This run uses the IHP SG13G2 PDK with a modified .lib file. The gates' delay, capacitance and power values were changed, so the results differ from those of the original IHP SG13G2. The other PDK files (.lef, .gds, wire RC) are unchanged.

File: config.mk
export PLATFORM = ihp-sg13g2
export DESIGN_NAME = led_show_controller
export DESIGN_NICKNAME = d
export VERILOG_FILES = /design/src/rtl/led_show_pkg.sv /design/src/rtl/tick_prescaler.sv /design/src/rtl/led_show_controller.sv
export SDC_FILE = /design/constraint.sdc
export NUM_CORES = 1
export LEC_CHECK = 0
export BUFFER_PORTS_ARGS = -buffer_cell sg13g2_buf_1
export CAP_MARGIN = 10
export CORE_MARGIN = 22
export CORE_UTILIZATION = 33
export DETAILED_ROUTE_END_ITERATION = 8
export GPL_ROUTABILITY_DRIVEN = 0
export LIB_FILES = /design/modified/sg13g2_stdcell_typ_1p20V_25C.lib
export PLACE_DENSITY = 0.5
export SLEW_MARGIN = 15
export SYNTH_ARGS = -nofsm -noshare
export SYNTH_HDL_FRONTEND = slang
export SYNTH_SLANG_ARGS = --single-unit
export TNS_END_PERCENT = 100
File: constraint.sdc
create_clock -name CLOCK_50 -period 7.7 [get_ports CLOCK_50]
set_clock_uncertainty 0.05 [all_clocks]
set_input_delay 0.385 -clock CLOCK_50 [delete_from_list [all_inputs] [get_ports CLOCK_50]]
set_output_delay 0.385 -clock CLOCK_50 [all_outputs]
set_load 0.01 [all_outputs]
File: src/rtl/led_show_pkg.sv
// Shared definitions for the LED show sequencer: mode encodings, blink masks
// and the mode rotation helper.
package led_show_pkg;

    // Display modes, in rotation order. COUNT wraps back to BOUNCE.
    localparam logic [1:0] MODE_BOUNCE = 2'd0;
    localparam logic [1:0] MODE_FILL   = 2'd1;
    localparam logic [1:0] MODE_BLINK  = 2'd2;
    localparam logic [1:0] MODE_COUNT  = 2'd3;

    // Bounce direction.
    localparam logic DIR_LEFT  = 1'b0;
    localparam logic DIR_RIGHT = 1'b1;

    // Widest LED bank the blink masks cover; users slice the low WIDTH bits.
    localparam int MASK_MAX_WIDTH = 64;

    // Alternating-bit mask: odd=0 lights bits 0,2,4,... and odd=1 lights bits 1,3,5,...
    function automatic logic [MASK_MAX_WIDTH-1:0] blink_mask(input logic odd);
        logic [MASK_MAX_WIDTH-1:0] m;
        m = '0;
        for (int i = 0; i < MASK_MAX_WIDTH; i++) begin
            m[i] = ((i % 2) == 1) ? odd : ~odd;
        end
        return m;
    endfunction

    // Next mode in the rotation; the 2-bit add wraps COUNT to BOUNCE.
    function automatic logic [1:0] next_mode(input logic [1:0] mode);
        return mode + 2'd1;
    endfunction

endpackage

File: src/rtl/tick_prescaler.sv
// Free-running prescaler producing a one-cycle TICK every 2^DIV_BITS cycles.
// A clear restarts the count so the next TICK lands a full period later.
module tick_prescaler #(
    parameter int DIV_BITS = 24
) (
    input  logic CLOCK_50,
    input  logic reset,
    input  logic clear,
    output logic TICK
);

    localparam logic [DIV_BITS-1:0] COUNT_MAX = '1;

    logic [DIV_BITS-1:0] count_q;

    // Count every cycle and strobe TICK the cycle after the counter hits its maximum.
    always_ff @(posedge CLOCK_50) begin
        if (reset || clear) begin
            count_q <= '0;
            TICK    <= 1'b0;
        end else begin
            count_q <= count_q + DIV_BITS'(1);
            TICK    <= (count_q == COUNT_MAX);
        end
    end

endmodule

File: src/rtl/led_show_controller.sv
// LED show sequencer for the red LED bank. Steps the LEDs on each slow tick
// through BOUNCE, FILL, BLINK and COUNT, moving to the next mode after DWELL
// ticks or on a KEY_NEXT rising edge.
module led_show_controller
    import led_show_pkg::*;
#(
    parameter int DIV_BITS = 24,
    parameter int WIDTH    = 18,  // 4..MASK_MAX_WIDTH
    parameter int DWELL    = 36   // at least 1
) (
    input  logic             CLOCK_50,
    input  logic             reset,
    input  logic             KEY_NEXT,
    input  logic             PAUSE,
    output logic [WIDTH-1:0] LEDR,
    output logic [1:0]       MODE,
    output logic             TICK
);

    // Wide enough to hold DWELL-1 even when DWELL is 1.
    localparam int DWELL_BITS = $clog2(DWELL + 1);
    localparam logic [DWELL_BITS-1:0] DWELL_LAST = DWELL_BITS'(DWELL - 1);

    localparam logic [MASK_MAX_WIDTH-1:0] EVEN_FULL = blink_mask(1'b0);
    localparam logic [MASK_MAX_WIDTH-1:0] ODD_FULL  = blink_mask(1'b1);
    localparam logic [WIDTH-1:0] EVEN_MASK = EVEN_FULL[WIDTH-1:0];
    localparam logic [WIDTH-1:0] ODD_MASK  = ODD_FULL[WIDTH-1:0];

    logic                  key_q;
    logic                  dir_q;
    logic [DWELL_BITS-1:0] dwell_q;

    logic                  key_rise;
    logic                  step;
    logic                  expire;
    logic                  advance;
    logic [WIDTH-1:0]      step_led;
    logic                  step_dir;
    logic [WIDTH-1:0]      entry_led;

    tick_prescaler #(
        .DIV_BITS (DIV_BITS)
    ) u_tick_prescaler (
        .CLOCK_50 (CLOCK_50),
        .reset    (reset),
        .clear    (advance),
        .TICK     (TICK)
    );

    // Step and advance qualification; a key edge and an expiry together still give one advance.
    always_comb begin
        key_rise = KEY_NEXT & ~key_q;
        step     = TICK & ~PAUSE;
        expire   = step && (dwell_q == DWELL_LAST);
        advance  = key_rise | expire;
    end

    // Pattern and bounce direction after one step in the current mode.
    always_comb begin
        step_led = LEDR;
        step_dir = dir_q;
        unique case (MODE)
            MODE_BOUNCE: begin
                if (dir_q == DIR_LEFT) begin
                    step_led = LEDR << 1;
                    // Turn around on the same step that lights the top bit.
                    if (step_led[WIDTH-1]) begin
                        step_dir = DIR_RIGHT;
                    end
                end else begin
                    step_led = LEDR >> 1;
                    if (step_led[0]) begin
                        step_dir = DIR_LEFT;
                    end
                end
            end
            MODE_FILL: begin
                step_led = (&LEDR) ? '0 : {LEDR[WIDTH-2:0], 1'b1};
            end
            MODE_BLINK: begin
                step_led = (LEDR == EVEN_MASK) ? ODD_MASK : EVEN_MASK;
            end
            MODE_COUNT: begin
                step_led = LEDR + WIDTH'(1);
            end
            default: begin
                step_led = LEDR;
            end
        endcase
    end

    // Entry pattern of the mode being advanced into.
    always_comb begin
        entry_led = '0;
        unique case (next_mode(MODE))
            MODE_BOUNCE: entry_led = WIDTH'(1);
            MODE_FILL:   entry_led = '0;
            MODE_BLINK:  entry_led = EVEN_MASK;
            MODE_COUNT:  entry_led = '0;
            default:     entry_led = '0;
        endcase
    end

    // KEY_NEXT history for rising-edge detection.
    always_ff @(posedge CLOCK_50) begin
        if (reset) begin
            key_q <= 1'b0;
        end else begin
            key_q <= KEY_NEXT;
        end
    end

    // Mode FSM, bounce direction and dwell count; an advance overrides any pending step.
    always_ff @(posedge CLOCK_50) begin
        if (reset) begin
            MODE    <= MODE_BOUNCE;
            dir_q   <= DIR_LEFT;
            dwell_q <= '0;
        end else if (advance) begin
            MODE    <= next_mode(MODE);
            dir_q   <= DIR_LEFT;
            dwell_q <= '0;
        end else if (step) begin
            dir_q   <= step_dir;
            dwell_q <= dwell_q + DWELL_BITS'(1);
        end
    end

    // LED datapath: entry value on an advance, otherwise the stepped pattern.
    always_ff @(posedge CLOCK_50) begin
        if (reset) begin
            LEDR <= WIDTH'(1);
        end else if (advance) begin
            LEDR <= entry_led;
        end else if (step) begin
            LEDR <= step_led;
        end
    end

endmodule

File: ihp-sg13g2_excerpts/config.mk
# From ihp-sg13g2/config.mk (excerpt)
# The design's config.mk overrides what is set with ?=.
export DONT_USE_CELLS += \
sg13g2_lgcp_1 \
sg13g2_sighold \
sg13g2_slgcp_1 \
sg13g2_dfrbp_2
export CORE_MARGIN ?= 17.5
export PLACE_DENSITY ?= 0.65
export MIN_ROUTING_LAYER    ?= Metal2
export MAX_ROUTING_LAYER    ?= Metal5
File: ihp-sg13g2_excerpts/tech.lef
# From ihp-sg13g2/lef/sg13g2_tech.lef (excerpt)
LAYER Metal2
  TYPE ROUTING ;
  DIRECTION VERTICAL ;
  PITCH 0.48 ;
  WIDTH 0.20 ;
END Metal2
LAYER Metal3
  TYPE ROUTING ;
  DIRECTION HORIZONTAL ;
  PITCH 0.42 ;
  WIDTH 0.20 ;
END Metal3
LAYER Metal4
  TYPE ROUTING ;
  DIRECTION VERTICAL ;
  PITCH 0.48 ;
  WIDTH 0.20 ;
END Metal4
LAYER Metal5
  TYPE ROUTING ;
  DIRECTION HORIZONTAL ;
  PITCH 0.42 ;
  WIDTH 0.20 ;
END Metal5
# From ihp-sg13g2/lef/sg13g2_stdcell.lef (excerpt)
SITE CoreSite
  CLASS CORE ;
  SIZE 0.48 BY 3.78 ;
END CoreSite
File: ihp-sg13g2_excerpts/setRC.tcl
# From ihp-sg13g2/setRC.tcl (excerpt)
# Resistance in kohm and capacitance in pF, per um of wire. Final timing uses extracted values instead.
set_layer_rc -layer Metal2 -resistance 2.53519E-03 -capacitance 1.69121E-04
set_layer_rc -layer Metal3 -resistance 1.54329E-03 -capacitance 1.82832E-04
set_layer_rc -layer Metal4 -resistance 6.31424E-04 -capacitance 1.66454E-04
set_layer_rc -layer Metal5 -resistance 6.84051E-04 -capacitance 8.57431E-05
set_wire_rc -signal -resistance 2.07259E-03 -capacitance 1.73072E-04
set_wire_rc -clock -resistance 2.48603E-03 -capacitance 1.44812E-04
File: ihp-sg13g2_excerpts/modified/cells.lib
/* modified .lib: these are not the original PDK's values */
/* An excerpt, not the whole library; the values are the modified ones that the flow read. Cells:
   for some kinds of gate, the type with the most total area after synthesis (run 1). Some cells of
   the worst setup path after layout (run 1) are included. Some of that path's arcs have their delay
   table, with only the index points near the path's slews and loads. Further tables are examples,
   with their first few index points only. Other cells, attributes and tables are omitted. */
/* /design/modified/sg13g2_stdcell_typ_1p20V_25C.lib (modified) */
library (sg13g2_stdcell_typ_1p20V_25C) {
  delay_model : table_lookup;
  capacitive_load_unit (1,pf);
  leakage_power_unit : "1pW";
  time_unit : "1ns";
  voltage_unit : "1V";
  input_threshold_pct_fall : 50;
  input_threshold_pct_rise : 50;
  nom_voltage : 1.2;
  output_threshold_pct_fall : 50;
  output_threshold_pct_rise : 50;
  slew_lower_threshold_pct_fall : 20;
  slew_lower_threshold_pct_rise : 20;
  slew_upper_threshold_pct_fall : 80;
  slew_upper_threshold_pct_rise : 80;
  power_lut_template (POWER_7x7ds1) {
    variable_1 : input_transition_time;
    variable_2 : total_output_net_capacitance;
  }
  lu_table_template (TIMING_DELAY_7x7ds1) {
    variable_1 : input_net_transition;
    variable_2 : total_output_net_capacitance;
  }
  power_lut_template (passive_POWER_7x1ds1) {
    variable_1 : input_transition_time;
  }
  cell (sg13g2_a21oi_1) {
    area : 9.072;
    cell_leakage_power : 233.533;
    pin (Y) {
      direction : "output";
      function : "!((A1*A2)+B1)";
      timing () {
        related_pin : "A1";
        timing_sense : negative_unate;
        timing_type : combinational;
        cell_rise (TIMING_DELAY_7x7ds1) {
          index_1 ("0.0186, 0.0966, 0.174");
          index_2 ("0.001, 0.0234");
          values ( \
            "0.050663, 0.192999", \
            "0.0784596, 0.228055", \
            "0.0936755, 0.257528" \
          );
        }
      }
    }
    pin (A1) {
      direction : "input";
      capacitance : 0.00262211;
    }
    pin (A2) {
      direction : "input";
      capacitance : 0.00265306;
    }
    pin (B1) {
      direction : "input";
      capacitance : 0.00250411;
    }
  }
  cell (sg13g2_and2_1) {
    area : 9.072;
    cell_leakage_power : 196.782;
    pin (X) {
      direction : "output";
      function : "(A*B)";
      timing () {
        related_pin : "A";
        timing_sense : positive_unate;
        timing_type : combinational;
        cell_rise (TIMING_DELAY_7x7ds1) {
          index_1 ("0.0186, 0.0966, 0.174");
          index_2 ("0.001, 0.0234");
          values ( \
            "0.102098, 0.208026", \
            "0.15167, 0.259097", \
            "0.184201, 0.2929" \
          );
        }
      }
    }
    pin (A) {
      direction : "input";
      capacitance : 0.00241543;
    }
    pin (B) {
      direction : "input";
      capacitance : 0.00240931;
    }
  }
  cell (sg13g2_buf_1) {
    area : 7.2576;
    pin (X) {
      direction : "output";
      function : "A";
      timing () {
        related_pin : "A";
        timing_sense : positive_unate;
        timing_type : combinational;
        cell_rise (TIMING_DELAY_7x7ds1) {
          index_1 ("0.174, 0.3294, 0.6408, 1.263");
          index_2 ("0.001, 0.0234, 0.039, 0.0648");
          values ( \
            "0.170212, 0.280078, 0.351523, 0.469498", \
            "0.217969, 0.332435, 0.403745, 0.521187", \
            "0.282172, 0.408373, 0.479072, 0.596365", \
            "0.368608, 0.516882, 0.587453, 0.703809" \
          );
        }
      }
    }
    pin (A) {
      direction : "input";
      capacitance : 0.00183335;
    }
  }
  cell (sg13g2_buf_8) {
    area : 23.5872;
    cell_leakage_power : 1101.38;
    pin (X) {
      direction : "output";
      function : "A";
    }
    pin (A) {
      direction : "input";
      capacitance : 0.00693828;
    }
  }
  cell (sg13g2_dfrbpq_1) {
    area : 48.9888;
    cell_leakage_power : 1005.72;
    pin (Q) {
      direction : "output";
      function : "IQ";
      timing () {
        related_pin : "CLK";
        timing_sense : non_unate;
        timing_type : rising_edge;
        cell_rise (TIMING_DELAY_7x7ds1) {
          index_1 ("0.0186, 0.0966");
          index_2 ("0.001, 0.0234, 0.039");
          values ( \
            "0.296993, 0.420956, 0.503257", \
            "0.368378, 0.493434, 0.575955" \
          );
        }
      }
    }
    pin (CLK) {
      direction : "input";
      capacitance : 0.00227114;
      internal_power () {
        rise_power (passive_POWER_7x1ds1) {
          index_1 ("0.0186, 0.0966, 0.174");
          values ( \
            "0.00994212, 0.00959445, 0.00961821" \
          );
        }
      }
    }
    pin (D) {
      direction : "input";
      capacitance : 0.00116409;
    }
    pin (RESET_B) {
      direction : "input";
      capacitance : 0.00417106;
    }
    ff (IQ,IQN) {
      clear : "RESET_B'";
      clocked_on : "CLK";
      next_state : "D";
    }
  }
  cell (sg13g2_inv_1) {
    area : 5.4432;
    cell_leakage_power : 74.3438;
    pin (Y) {
      direction : "output";
      function : "!(A)";
      timing () {
        related_pin : "A";
        timing_sense : negative_unate;
        timing_type : combinational;
        cell_rise (TIMING_DELAY_7x7ds1) {
          index_1 ("0.0186, 0.0966");
          index_2 ("0.001, 0.0234");
          values ( \
            "0.0269398, 0.111215", \
            "0.0521818, 0.166866" \
          );
        }
      }
    }
    pin (A) {
      direction : "input";
      capacitance : 0.00266673;
    }
  }
  cell (sg13g2_mux2_1) {
    area : 18.144;
    cell_leakage_power : 586.287;
    pin (X) {
      direction : "output";
      function : "(!S*A0)+(S*A1)";
      timing () {
        related_pin : "A0";
        timing_sense : positive_unate;
        timing_type : combinational;
        cell_rise (TIMING_DELAY_7x7ds1) {
          index_1 ("0.0186, 0.0966");
          index_2 ("0.001, 0.0234");
          values ( \
            "0.0972031, 0.184091", \
            "0.140898, 0.228195" \
          );
        }
      }
    }
    pin (A0) {
      direction : "input";
      capacitance : 0.0025303;
    }
    pin (A1) {
      direction : "input";
      capacitance : 0.002625;
    }
    pin (S) {
      direction : "input";
      capacitance : 0.00459578;
    }
  }
  cell (sg13g2_nand2_1) {
    area : 7.2576;
    cell_leakage_power : 124.306;
    pin (Y) {
      direction : "output";
      function : "!(A*B)";
    }
    pin (A) {
      direction : "input";
      capacitance : 0.00227988;
    }
    pin (B) {
      direction : "input";
      capacitance : 0.00235271;
    }
  }
  cell (sg13g2_nand3b_1) {
    area : 12.7008;
    pin (Y) {
      direction : "output";
      function : "!(!A_N*B*C)";
      timing () {
        related_pin : "B";
        timing_sense : negative_unate;
        timing_type : combinational;
        cell_fall (TIMING_DELAY_7x7ds1) {
          index_1 ("0.0966, 0.174, 0.3294");
          index_2 ("0.001, 0.0234");
          values ( \
            "0.149902, 0.417987", \
            "0.181329, 0.475524", \
            "0.224381, 0.574832" \
          );
        }
      }
    }
    pin (A_N) {
      direction : "input";
      capacitance : 0.00175582;
    }
    pin (B) {
      direction : "input";
      capacitance : 0.00234874;
    }
    pin (C) {
      direction : "input";
      capacitance : 0.00236197;
    }
  }
  cell (sg13g2_nor2_1) {
    area : 7.2576;
    cell_leakage_power : 175.798;
    pin (Y) {
      direction : "output";
      function : "!(A+B)";
      timing () {
        related_pin : "A";
        timing_sense : negative_unate;
        timing_type : combinational;
        cell_fall (TIMING_DELAY_7x7ds1) {
          index_1 ("0.174, 0.3294, 0.6408");
          index_2 ("0.001, 0.0234, 0.039");
          values ( \
            "0.107751, 0.257005, 0.327323", \
            "0.140439, 0.343521, 0.433063", \
            "0.18456, 0.470744, 0.592546" \
          );
        }
      }
      internal_power () {
        related_pin : "B";
        rise_power (POWER_7x7ds1) {
          index_1 ("0.0186, 0.0966");
          index_2 ("0.001, 0.0234");
          values ( \
            "0.00212556, 0.00252312", \
            "0.00204618, 0.0022821" \
          );
        }
      }
    }
    pin (A) {
      direction : "input";
      capacitance : 0.00331434;
    }
    pin (B) {
      direction : "input";
      capacitance : 0.00318178;
    }
  }
  cell (sg13g2_nor4_1) {
    area : 10.8864;
    pin (Y) {
      direction : "output";
      function : "!(A+B+C+D)";
      timing () {
        related_pin : "B";
        timing_sense : negative_unate;
        timing_type : combinational;
        cell_rise (TIMING_DELAY_7x7ds1) {
          index_1 ("0.174, 0.3294");
          index_2 ("0.001, 0.0234, 0.039");
          values ( \
            "0.247528, 0.68868, 0.987126", \
            "0.285826, 0.753635, 1.0535" \
          );
        }
      }
    }
    pin (A) {
      direction : "input";
      capacitance : 0.00325556;
    }
    pin (B) {
      direction : "input";
      capacitance : 0.00327327;
    }
    pin (C) {
      direction : "input";
      capacitance : 0.00323984;
    }
    pin (D) {
      direction : "input";
      capacitance : 0.00308752;
    }
  }
  cell (sg13g2_o21ai_1) {
    area : 9.072;
    cell_leakage_power : 224.153;
    pin (Y) {
      direction : "output";
      function : "!((A1+A2)*B1)";
      timing () {
        related_pin : "A1";
        timing_sense : negative_unate;
        timing_type : combinational;
        cell_rise (TIMING_DELAY_7x7ds1) {
          index_1 ("0.0186, 0.0966, 0.174");
          index_2 ("0.001, 0.0234");
          values ( \
            "0.110957, 0.371221", \
            "0.158278, 0.425013", \
            "0.189047, 0.47105" \
          );
        }
      }
    }
    pin (A1) {
      direction : "input";
      capacitance : 0.0028321;
    }
    pin (A2) {
      direction : "input";
      capacitance : 0.0028061;
    }
    pin (B1) {
      direction : "input";
      capacitance : 0.00269609;
    }
  }
  cell (sg13g2_or2_1) {
    area : 9.072;
    cell_leakage_power : 235.535;
    pin (X) {
      direction : "output";
      function : "(A+B)";
    }
    pin (A) {
      direction : "input";
      capacitance : 0.00202437;
    }
    pin (B) {
      direction : "input";
      capacitance : 0.00188364;
    }
  }
  cell (sg13g2_or3_1) {
    area : 12.7008;
    pin (X) {
      direction : "output";
      function : "(A+B+C)";
      timing () {
        related_pin : "C";
        timing_sense : positive_unate;
        timing_type : combinational;
        cell_rise (TIMING_DELAY_7x7ds1) {
          index_1 ("0.3294, 0.6408, 1.263");
          index_2 ("0.039, 0.0648");
          values ( \
            "0.514006, 0.653515", \
            "0.61682, 0.756154", \
            "0.7598, 0.899417" \
          );
        }
      }
    }
    pin (A) {
      direction : "input";
      capacitance : 0.00212727;
    }
    pin (B) {
      direction : "input";
      capacitance : 0.00207266;
    }
    pin (C) {
      direction : "input";
      capacitance : 0.00197053;
    }
  }
  cell (sg13g2_tiehi) {
    area : 7.2576;
    cell_leakage_power : 95.2284;
    pin (L_HI) {
      direction : "output";
      function : "1";
    }
  }
  cell (sg13g2_xnor2_1) {
    area : 14.5152;
    cell_leakage_power : 272.674;
    pin (Y) {
      direction : "output";
      function : "!(A^B)";
      timing () {
        related_pin : "A";
        timing_sense : non_unate;
        timing_type : combinational;
        cell_rise (TIMING_DELAY_7x7ds1) {
          index_1 ("0.0186, 0.0966");
          index_2 ("0.001, 0.0234");
          values ( \
            "0.0647314, 0.221834", \
            "0.097506, 0.260114" \
          );
        }
      }
      internal_power () {
        related_pin : "B";
        rise_power (POWER_7x7ds1) {
          index_1 ("0.0186, 0.0966, 0.174");
          index_2 ("0.001, 0.0234");
          values ( \
            "0.00525008, 0.00522826", \
            "0.00502753, 0.00513158", \
            "0.00503121, 0.00514078" \
          );
        }
      }
    }
    pin (A) {
      direction : "input";
      capacitance : 0.004385;
    }
    pin (B) {
      direction : "input";
      capacitance : 0.00396888;
    }
  }
}
Results with the modified .lib:
* Word level (Yosys, flattened, before mapping) *
Index checks and enable logic that the tools add are counted.

cells by class
  add/subtract/negate cells = 4
  eq/ne operators = 9
  multiplexer cells = 10
  bitwise logic cells = 5
  reduce and logical (&&, ||, !) cells = 9

operators with widths
  cell                                                                      number
  18-bit two-way mux                                                        5
  18-bit one-hot mux with 4 select lines                                    1
  18-bit one-hot mux with 3 select lines                                    1
  24-bit by 1-bit adder with 24-bit output (second input constant)          1
  24-bit equality test (second input constant)                              1
  18-bit by 1-bit adder with 18-bit output (second input constant)          1
  18-bit by 17-bit equality test with 1-bit output (second input constant)  1
  18-bit AND reduction                                                      1
  2-bit equality test (second input constant)                               4
  6-bit by 1-bit adder with 6-bit output (second input constant)            1
  6-bit equality test (second input constant)                               1
  2-bit by 1-bit equality test with 1-bit output (second input constant)    2
  2-bit zero test                                                           2
  2-bit OR reduction                                                        2
  1-bit two-way mux                                                         3
  2-bit by 1-bit adder with 2-bit output (second input constant)            1
  1-bit AND                                                                 2
  1-bit inverter                                                            2
  2-bit AND reduction                                                       1
  2-bit nonzero test                                                        1
  1-bit logical AND                                                         1
  1-bit logical OR                                                          1
  1-bit OR                                                                  1

storage, ports and cells
  bits in registers = 53
  bits of input ports = 4
  output and inout port bits = 21

* Logic depth before layout (Yosys ltp) *
Gate-level depths: netlist (run 1).

  depth in word-level cells = 5
  mapped depth = 8
  gate-level depth less buffers = 6

* Hierarchy *
A second synthesis (run 1) with hierarchy kept.

second synthesis, totals
  cells, all modules = 408
  area, all modules = 6409.9 µm²

modules (own cells, without submodules)
  module               times used  cells each  area each (µm²)  seq. area each (µm²)
  led_show_controller  1           277         4091.1           1371.7
  tick_prescaler       1           131         2318.8           1224.7

* Least setup slack after synthesis (run 1) *
OpenSTA, ideal clock, no wires.

  kind = reg-to-reg
  from = reg LEDR[3]
  to = reg LEDR[0]
  arrival time = 2.386 ns
  data required time = 7.405 ns
  slack = 5.019 ns
  cell stages (with the launch flop) = 9
  clock period less this slack = 2.681 ns
  path through = dfrbpq_1 buf_8 nand4_1 or2_2 nor4_2 nor2b_2 buf_8 nor4_2 a21oi_1

on the way
  longest elaborated chain between the ends = 5
  elaborated cells on any way between the ends = 7

ends and longest elaborated chain
  item                                                                                      RTL line                                              RTL
  from (decl)                                                                               led_show_controller.sv:15                             output logic [WIDTH-1:0] LEDR,
  from (signal assigned)                                                                    led_show_controller.sv:134                            LEDR <= entry_led;
  from (signal assigned)                                                                    led_show_controller.sv:136                            LEDR <= step_led;
  18-bit by 17-bit equality test with 1-bit output or 18-bit AND reduction (tied branches)  led_show_controller.sv:81, led_show_controller.sv:78
  18-bit two-way mux, on equally long branches                                              led_show_controller.sv:81, led_show_controller.sv:78
  18-bit one-hot mux with 4 select lines *                                                  led_show_controller.sv:62                             unique case (MODE)
  18-bit two-way mux *                                                                      led_show_controller.sv:135                            end else if (step) begin
  18-bit two-way mux *                                                                      led_show_controller.sv:133                            end else if (advance) begin

Every way passes the cells marked *; elsewhere a longest branch is shown, timed or not. The select of a mux whose other input is x is not followed.
A chain may end at the register's enable or synchronous reset.

* Final worst setup path (run 1) *
  from = reg u_tick_prescaler.TICK
  to = reg u_tick_prescaler.count_q[2]

on the way
  longest elaborated chain between the ends = 4

ends and longest elaborated chain
  item                    RTL line                   RTL
  from (decl)             tick_prescaler.sv:9        output logic TICK
  from (signal assigned)  tick_prescaler.sv:23       TICK <= (count_q == COUNT_MAX);
  1-bit AND               led_show_controller.sv:53  step = TICK & ~PAUSE;
  1-bit logical AND       led_show_controller.sv:54  expire = step && (dwell_q == DWELL_LAST);
  1-bit OR                led_show_controller.sv:55  advance = key_rise | expire;
  1-bit logical OR        tick_prescaler.sv:18       if (reset || clear) begin
  to (signal assigned)    tick_prescaler.sv:22       count_q <= count_q + DIV_BITS'(1);
  to (decl)               tick_prescaler.sv:14       logic [DIV_BITS-1:0] count_q;

No other way between the ends.

* The excerpt's cells in the synthesized netlist (run 1) *
cells by type
  cell type                      number  area (µm²)
  dfrbpq_1                       53      2596.4
  xnor2_1                        24      348.4
  nor2_1                         46      333.8
  buf_8                          14      330.2
  a21oi_1                        26      235.9
  o21ai_1                        25      226.8
  nand2_1                        30      217.7
  mux2_1                         10      181.4
  buf_1                          13      94.3
  nor4_1                         7       76.2
  inv_1                          12      65.3
  and2_1                         7       63.5
  or2_1                          6       54.4
  or3_1                          2       25.4
  nand3b_1                       1       12.7
  tiehi                          1       7.3
  types not in the excerpt (19)  118     1403.8
  all cells                      395     6273.7

* Cell delays on the worst setup path of the routed design (run 1) *
Extracted parasitics: loads include the wires, and delays are computed at the effective capacitance, not at the whole load.

start of the path
  kind = reg-to-reg
  launch clock arrival = 0.3999 ns

arcs
  cell type  pins      edges         wire delay to the input (ns)  input slew (ns)  fanout  load capacitance (pF)  arc delay (ns)
  dfrbpq_1   CLK -> Q  rise -> rise  0.0000                        0.0867           4       0.0189                 0.4591
  nand3b_1   B -> Y    rise -> fall  0.0003                        0.1605           3       0.0144                 0.3486
  nor4_1     B -> Y    fall -> rise  0.0002                        0.2809           4       0.0173                 0.6086
  or3_1      C -> X    rise -> rise  0.0002                        0.5753           8       0.0467                 0.6363
  buf_1      A -> X    rise -> rise  0.0008                        0.3834           8       0.0383                 0.4132
  buf_1      A -> X    rise -> rise  0.0006                        0.2664           8       0.0368                 0.3722
  nor2_1     A -> Y    rise -> fall  0.0007                        0.2562           1       0.0031                 0.1414

end of the path
  arrival time = 3.3822 ns
  data required time = 7.7993 ns
  slack = 4.4171 ns

Results with the modified .lib:
==> results.sh, run 1 <==
export IMPL_worstSetupEndpointType="register"
export IMPL_p_sw_share_pct=17.0
export IMPL_cts_buffers_inserted=9
export IMPL_antenna_left=0
export IMPL_die_h_um=182
export IMPL_start_util_pct=33.5
export IMPL_core_area_um2=18700
export IMPL_syn_to_final_growth_pct=7.92
export IMPL_preCtsSetupSlack_ns=4.33
export IMPL_cp_data_arrival_time_ns=3.38
export IMPL_cp_max_fo=8
export IMPL_wirelength_mm=12.2
export IMPL_p_leak_uw=1.26
export IMPL_min_path_cells=2
export IMPL_setup_slack_ns=4.42
export IMPL_p_int_uw=395
export IMPL_hp_class="input port to register"
export IMPL_first_iter_violations=176
export IMPL_yosysWarnings=1
export IMPL_cap_violations=0
export IMPL_clock_power_share_pct=23.4
export IMPL_rr_endpoint="u_tick_prescaler.count_q[2]$_SDFF_PP0_"
export IMPL_rr_startpoint="u_tick_prescaler.TICK$_SDFF_PP0_"
export IMPL_reg2reg_slack_ns=4.42
export IMPL_net_switching_power_uw=80.8
export IMPL_fmax_mhz=305
export IMPL_rsz0062_at_grt="no"
export IMPL_cpPeakStageDelay_ns=0.64
export IMPL_antenna_found_initial=0
export IMPL_h_tree_depth=3
export IMPL_syn_area_um2=6270
export IMPL_p_comb_share_pct=6.2
export IMPL_synthCells=395
export IMPL_num_antenna_cells=0
export IMPL_track_usage_pct=5.09
export IMPL_num_nets_final=490
export IMPL_num_vias=2992
export IMPL_drt_pass1_iterations=4
export IMPL_cts_root_buf="buf_4"
export IMPL_clk_latency_ns=0.40
export IMPL_cts_sinks=53
export IMPL_hold_viol=0
export IMPL_p_seq_share_pct=70.3
export IMPL_pin_count=25
export IMPL_slew_headroom_pct=69.1
export IMPL_yosys_cell_types_count=35
export IMPL_min_from="KEY_NEXT"
export IMPL_grt_pass1_vias=2999
export IMPL_dieWidth_um=182
export IMPL_power_density_nw_per_um2=70.4
export IMPL_cts_resized=0
export IMPL_place_detailed_hpwl_mm=9.17
export IMPL_tap_cells=0
export IMPL_status="completed"
export IMPL_fin_crit_sh_pct=42.6
export IMPL_clk_pin_slew_ns=0.09
export IMPL_cp_slowest_cell="or3_1"
export IMPL_drv_fanout=0
export IMPL_required_ns=7.80
export IMPL_remaining_drc_errors=0
export IMPL_crit_top_cell="buf_1"
export IMPL_path_cells="nand3b_1 -> nor4_1 -> or3_1 -> buf_1 -> buf_1 -> nor2_1"
export IMPL_fin_tns_setup_ns=0
export IMPL_avgViaCountPerCell=6.14
export IMPL_ys_flop_type="dfrbpq_1"
export IMPL_multiInputGateArea_um2=3140
export IMPL_cts_setup_buffers=0
export IMPL_syn_area_per_cell_um2=15.9
export IMPL_routedWlPerCell_um=25.0
export IMPL_cts_tree="done"
export IMPL_worstHoldEndpoint="key_q$_SDFF_PP0_"
export IMPL_synth_seq_cells=53
export IMPL_worst_ir_drop_vdd_mv=0.599
export IMPL_drive_gt1_share_pct=4.31
export IMPL_seqCellArea_um2=2600
export IMPL_rows=36
export IMPL_postCtsHoldBufs=0
export IMPL_setup_viol=0
export IMPL_fp_dieArea_um2=33100
export IMPL_tightest_slew_ns=0.775
export IMPL_overflow=0
export IMPL_path_delay_family="simple AND/OR/NAND/NOR gates"
export IMPL_fillers=1239
export IMPL_fin_crit_ns=3.28
export IMPL_finalMaxSlewViolations=0
export IMPL_cts_path_max_buffers=2
export IMPL_grt_pass1_wl_mm=19.5
export IMPL_worst_path_buf_inv=2
export IMPL_r2r_worst_path_cells=6
export IMPL_path_class="register to register"
export IMPL_grt_max_degree=9
export IMPL_start_kind="register"
export IMPL_io_buffers=24
export IMPL_synth_seq_area_share_pct=41.4
placed cells by master, fill, tap and decap left out, drive strengths merged, types with 2 or more instances in the layout:
master / synthesis / layout
buf: 31 / 71
dfrbpq: 53 / 53
tiehi: 1 / 53
nor2: 47 / 47
nand2: 30 / 30
a21oi: 26 / 26
o21ai: 25 / 25
xnor2: 24 / 24
xor2: 17 / 17
nand4: 16 / 16
a221oi: 16 / 16
nand3: 15 / 15
a22oi: 14 / 14
inv: 12 / 12
mux2: 12 / 12
nand2b: 11 / 11
nor4: 9 / 9
and2: 7 / 7
or2: 7 / 7
nor3: 6 / 6
nor2b: 5 / 5
and3: 4 / 4
a21o: 3 / 3
or3: 2 / 2
flip-flops by register name, summed over array words and instances (netlist names):
| register | flops |
|---|---|
| u_tick_prescaler.count_q | 24 |
| LEDR | 18 |
| dwell_q | 6 |
| MODE | 2 |
| dir_q | 1 |
| key_q | 1 |
| u_tick_prescaler.TICK | 1 |
cells in the mapped netlist, drive strengths merged, types with 11 or more instances:
cell type | number | area share [%]
a21oi | 26 | 3.8
a221oi | 16 | 3.7
a22oi | 14 | 2.4
buf | 31 | 7.4
dfrbpq | 53 | 41
inv | 12 | 1.0
mux2 | 12 | 3.5
nand2 | 30 | 3.5
nand2b | 11 | 1.6
nand3 | 15 | 2.2
nand4 | 16 | 2.8
nor2 | 47 | 5.5
o21ai | 25 | 3.6
xnor2 | 24 | 5.6
xor2 | 17 | 3.9
through the flow:
| step | cell area, µm² | cells | util [%] | hold slack, ns | power, µW |
|---|---|---|---|---|---|
| after floorplan | 6650 | 447 | - | 0.451 | 367 |
| after global placement | 6610 | 475 | 35.3 | 0.482 | 373 |
| after detailed placement | 6610 | 475 | 35.3 | 0.485 | 373 |
| after CTS | 6770 | 487 | 36.1 | 0.195 | 482 |
| after global routing | 6770 | 487 | 36.1 | 0.191 | 495 |
| final | 6770 | 487 | 36.1 | 0.213 | 477 |
cells by family (layout without fill, tap and decap cells):
family	after synthesis	count (layout)	share of synthesized area, %
and+or+nand+nor	161	161	22.9
AOI/OAI and AO/OA	84	84	14.1
other	1	53	0.116
buffers and inverters	43	83	8.47
muxes	12	12	3.53
xor gates and xnor gates	41	41	9.49
DFF	53	53	41.4
metal layers:
metal | routed length, µm | track usage, % | up-vias
Metal4 | 445 | 0.177 | 2
Metal3 | 5050 | 7.52 | 89
Metal1 | - | - | 1559
Metal5 | 7 | 0 | -
Metal2 | 6680 | 13.4 | 1342
worst reg2reg max path: stages, from the launching register on:
cell and delay, ns:
dfrbpq_1 0.46, nand3b_1 0.35, nor4_1 0.61, or3_1 0.64, buf_1 0.41, buf_1 0.37
nor2_1 0.14
power by group through the flow:
stage,logic (µW),clock network (µW),registers (µW)
after floorplan,23.7,0,344
after global placement,29.7,0,344
after detailed placement,29.2,0,344
after CTS,29.4,117,335
after global routing,33.5,127,334
final,29.8,112,335
worst max path at each step:
| stage | slack (ns) | cells after the start | to | from |
|---|---|---|---|---|
| 2_1_floorplan | 5.02 | 8 | LEDR[0]$_SDFFE_PP1P_ | LEDR[3]$_SDFFE_PP0P_ |
| 3_3_place_gp | 4.36 | 7 | u_tick_prescaler.count_q[18]$_SDFF_PP0_ | PAUSE |
| 3_5_place_dp | 4.33 | 7 | u_tick_prescaler.count_q[2]$_SDFF_PP0_ | PAUSE |
| 4_1_cts | 4.34 | 6 | u_tick_prescaler.count_q[2]$_SDFF_PP0_ | u_tick_prescaler.TICK$_SDFF_PP0_ |
| 5_1_grt | 4.02 | 6 | u_tick_prescaler.count_q[18]$_SDFF_PP0_ | u_tick_prescaler.TICK$_SDFF_PP0_ |
| 6_report | 4.42 | 6 | u_tick_prescaler.count_q[2]$_SDFF_PP0_ | u_tick_prescaler.TICK$_SDFF_PP0_ |
cell type report:
cell class	count	share of cell area, %
inverter	12	0.965
sequential	53	38.3
multi-input combinational	298	46.4
tie	53	5.68
timing repair buffer	59	6.32
clock buffer	12	2.33
(Power assumes the default switching activity.)
==> run 2, diff against run 1 <==
ABC_AREA = 1   (was unset)
clock period = 3.1 ns   (was 7.7 ns; I/O delays follow)
Results with the modified .lib:
==> results.sh, run 2 <==
export IMPL_cp_max_fo=3
export IMPL_syn_to_final_growth_pct=30.1
export IMPL_cts_path_max_buffers=2
export IMPL_yosysMostFrequentCell="inv_1"
export IMPL_finalMaxSlewViolations=0
export IMPL_fin_area_um2=7650
export IMPL_pin_count=25
export IMPL_ys_top_cells_by_area="dfrbpq_1 44%, a21oi_1 9.3%, inv_1 7.2%, nand2_1 6.9%, nor2_1 6.8%"
export IMPL_worstHoldEndpoint="LEDR[0]$_SDFFE_PP1P_"
export IMPL_grt_pass1_vias=3354
export IMPL_wirelength_mm=12.2
export IMPL_tap_cells=0
export IMPL_min_path_cells=5
export IMPL_setup_viol=26
export IMPL_slew_headroom_pct=76.9
export IMPL_cts_buffers_inserted=9
export IMPL_violations="setup timing"
export IMPL_grt_pass1_wl_mm=20.4
export IMPL_io_buffers=24
export IMPL_fin_crit_sh_pct=113
export IMPL_path_class="register to register"
export IMPL_cts_root_buf="buf_4"
export IMPL_fin_crit_ns=3.50
export IMPL_power_density_nw_per_um2=158
export IMPL_hp_class="input port to register"
export IMPL_worstSetupEndpointType="register"
export IMPL_antenna_left=0
export IMPL_hold_ws_ns=0.121
export IMPL_rsz0062_at_grt="yes"
export IMPL_synth_top_area_share_pct=44.2
export IMPL_fin_util_pct=43.5
export IMPL_remaining_drc_errors=0
export IMPL_hold_viol=0
export IMPL_largest_register="u_tick_prescaler.count_q"
export IMPL_synth_seq_area_share_pct=44.2
export IMPL_reg2reg_slack_ns=-0.40
export IMPL_avgViaCountPerCell=5.33
export IMPL_cts_tree="done"
export IMPL_ys_flop_type="dfrbpq_1"
export IMPL_h_tree_depth=3
export IMPL_power_uw=1210
export IMPL_syn_area_um2=5880
export IMPL_wl_metal4_um=550
export IMPL_syn_area_per_cell_um2=13.1
export IMPL_num_nets_final=637
export IMPL_rr_startpoint="u_tick_prescaler.count_q[2]$_SDFF_PP0_"
export IMPL_status="finished, violations left"
export IMPL_largest_reg_flops=24
export IMPL_cap_violations=0
export IMPL_synthTopCellsByCount="78 x inv_1, 60 x a21oi_1, 56 x nand2_1, 55 x nor2_1, 53 x dfrbpq_1"
export IMPL_final_common_cell="buf_1"
export IMPL_clk_latency_ns=0.41
export IMPL_drv_fanout=0
export IMPL_tightest_slew_ns=0.578
export IMPL_start_util_pct=33.4
export IMPL_reg_largest_list="u_tick_prescaler.count_q x24, LEDR x18, dwell_q x6"
export IMPL_synthCells=448
export IMPL_cp_data_arrival_time_ns=3.67
export IMPL_die_h_um=177
export IMPL_start_kind="register"
export IMPL_worst_ir_drop_vdd_mv=1.66
export IMPL_min_from="reset"
export IMPL_antenna_found_initial=0
export IMPL_track_usage_pct=5.51
export IMPL_dieWidth_um=177
export IMPL_place_detailed_hpwl_mm=9.01
export IMPL_core_area_um2=17600
export IMPL_num_antenna_cells=0
export IMPL_overflow=0
export IMPL_fillers=1148
export IMPL_route_metal3_wl_mm=4.96
export IMPL_yosys_cell_types_count=29
export IMPL_p_leak_uw=1.06
export IMPL_yosysWarnings=1
export IMPL_routedWlPerCell_um=19.1
export IMPL_num_vias=3398
export IMPL_rows=35
export IMPL_required_ns=3.27
export IMPL_setup_slack_ns=-0.405
export IMPL_fmax_mhz=285
export IMPL_first_iter_violations=189
export IMPL_rr_endpoint="u_tick_prescaler.count_q[21]$_SDFF_PP0_"
export IMPL_drive_gt1_share_pct=14.3
export IMPL_fp_dieArea_um2=31500
export IMPL_fin_tns_setup_ns=-7.26
export IMPL_r2r_worst_path_cells=13
export IMPL_synth_seq_cells=53
export IMPL_cts_sinks=53
export IMPL_grt_max_degree=9
export IMPL_synth_largest_area_cell="dfrbpq_1"
export IMPL_postPlaceCellArea_um2=6870
export IMPL_layout_common_cells="132 x buf_1, 71 x inv_1, 53 x tiehi"
export IMPL_drt_pass1_iterations=4
export IMPL_drt_metal2_wl_mm=6.69
export IMPL_clk_pin_slew_ns=0.09
[run 2: cell types whose count changed in the layout (fill, tap and decap cells not counted), sizes merged, moves of 8 or more]
cell	before	now
a21o	3	11
a21oi	26	61
a221oi	16	7
a22oi	14	2
buf	71	152
inv	12	79
mux2	12	0
nand2	30	59
nor2	47	59
nor3	6	42
xnor2	24	3
xor2	17	1
[run 2: report_power, final]
part	total (µW)	switching [µW]	internal (µW)
Combinational	89.0	58.1	30.8
Sequential	836	4.86	831
Clock	287	146	140
Total	1210	209	1000
[run 2: worst max path at each step]
stage / startpoint / to / slack [ns] / depth (start not counted)
3_3_place_gp: LEDR[2]$_SDFFE_PP0P_ / LEDR[16]$_SDFFE_PP0P_ / -0.29 / 20
3_5_place_dp: LEDR[2]$_SDFFE_PP0P_ / LEDR[5]$_SDFFE_PP0P_ / -0.35 / 19
4_1_cts: LEDR[1]$_SDFFE_PP0P_ / LEDR[5]$_SDFFE_PP0P_ / -0.31 / 19
6_report: u_tick_prescaler.count_q[2]$_SDFF_PP0_ / u_tick_prescaler.count_q[21]$_SDFF_PP0_ / -0.40 / 13
5_1_grt: u_tick_prescaler.count_q[2]$_SDFF_PP0_ / u_tick_prescaler.TICK$_SDFF_PP0_ / -0.71 / 11
2_1_floorplan: LEDR[0]$_SDFFE_PP1P_ / LEDR[9]$_SDFFE_PP0P_ / -0.53 / 19
[run 2: area by class of cell]
| type | count | area, µm² | area share (%) |
|---|---|---|---|
| Clock buffer | 15 | 178 | 2.32 |
| Clock inverter | 1 | 5.44 | 0.0712 |
| Inverter | 78 | 439 | 5.74 |
| Multi-Input combinational cell | 300 | 2920 | 38.2 |
| Sequential cell | 53 | 2610 | 34.1 |
| Tie cell | 53 | 385 | 5.03 |
| Timing Repair Buffer | 138 | 1110 | 14.6 |
[run 2: metal layers]
metal,share of wire [%],GRT usage [%],vias up
Metal1,-,-,1837
Metal2,55,14.9,1472
Metal3,41,7.95,89
Metal4,4.5,0.0291,0
Metal5,0,0,-
[run 2: timing repair]
item	4_1_cts	5_1_grt
pin swaps	8	15
gates cloned	0	0
resized for setup	22	34
setup endpoints to repair	26	42
hold buffers	1	0
hold endpoints to repair	1	0
setup buffers	38	12
[run 2: stage by stage]
| stage | std cells | setup WS (ns) |
|---|---|---|
| 6_report | 638 | -0.405 |
| 5_1_grt | 638 | -0.714 |
| 4_1_cts | 634 | -0.311 |
| 3_5_place_dp | 580 | -0.353 |
| 3_3_place_gp | 580 | -0.293 |
| 2_1_floorplan | 500 | -0.531 |
[run 2: cells by family (layout without fill, tap and decap cells)]
family / Yosys count / count (layout) / share of synthesized area, %
AND/OR/NAND/NOR: 193 / 193 / 27.7
XOR/XNOR: 4 / 4 / 0.988
buffers and inverters: 94 / 232 / 9.63
other: 1 / 53 / 0.123
flip-flops: 53 / 53 / 44.2
AO/OA/AOI/OAI: 103 / 103 / 17.4
[run 2: worst max-delay path, cell delays in order, from the launching register on]
cell and delay, ns:
dfrbpq_1 0.37, nand3_1 0.26, nor3_2 0.20, nand4_1 0.34
nor3_2 0.23, nand4_1 0.37, nor3_2 0.22, nand4_1 0.23
buf_2 0.22, nor3_2 0.16, buf_1 0.18, nand3_1 0.20
buf_1 0.19, and2_1 0.12
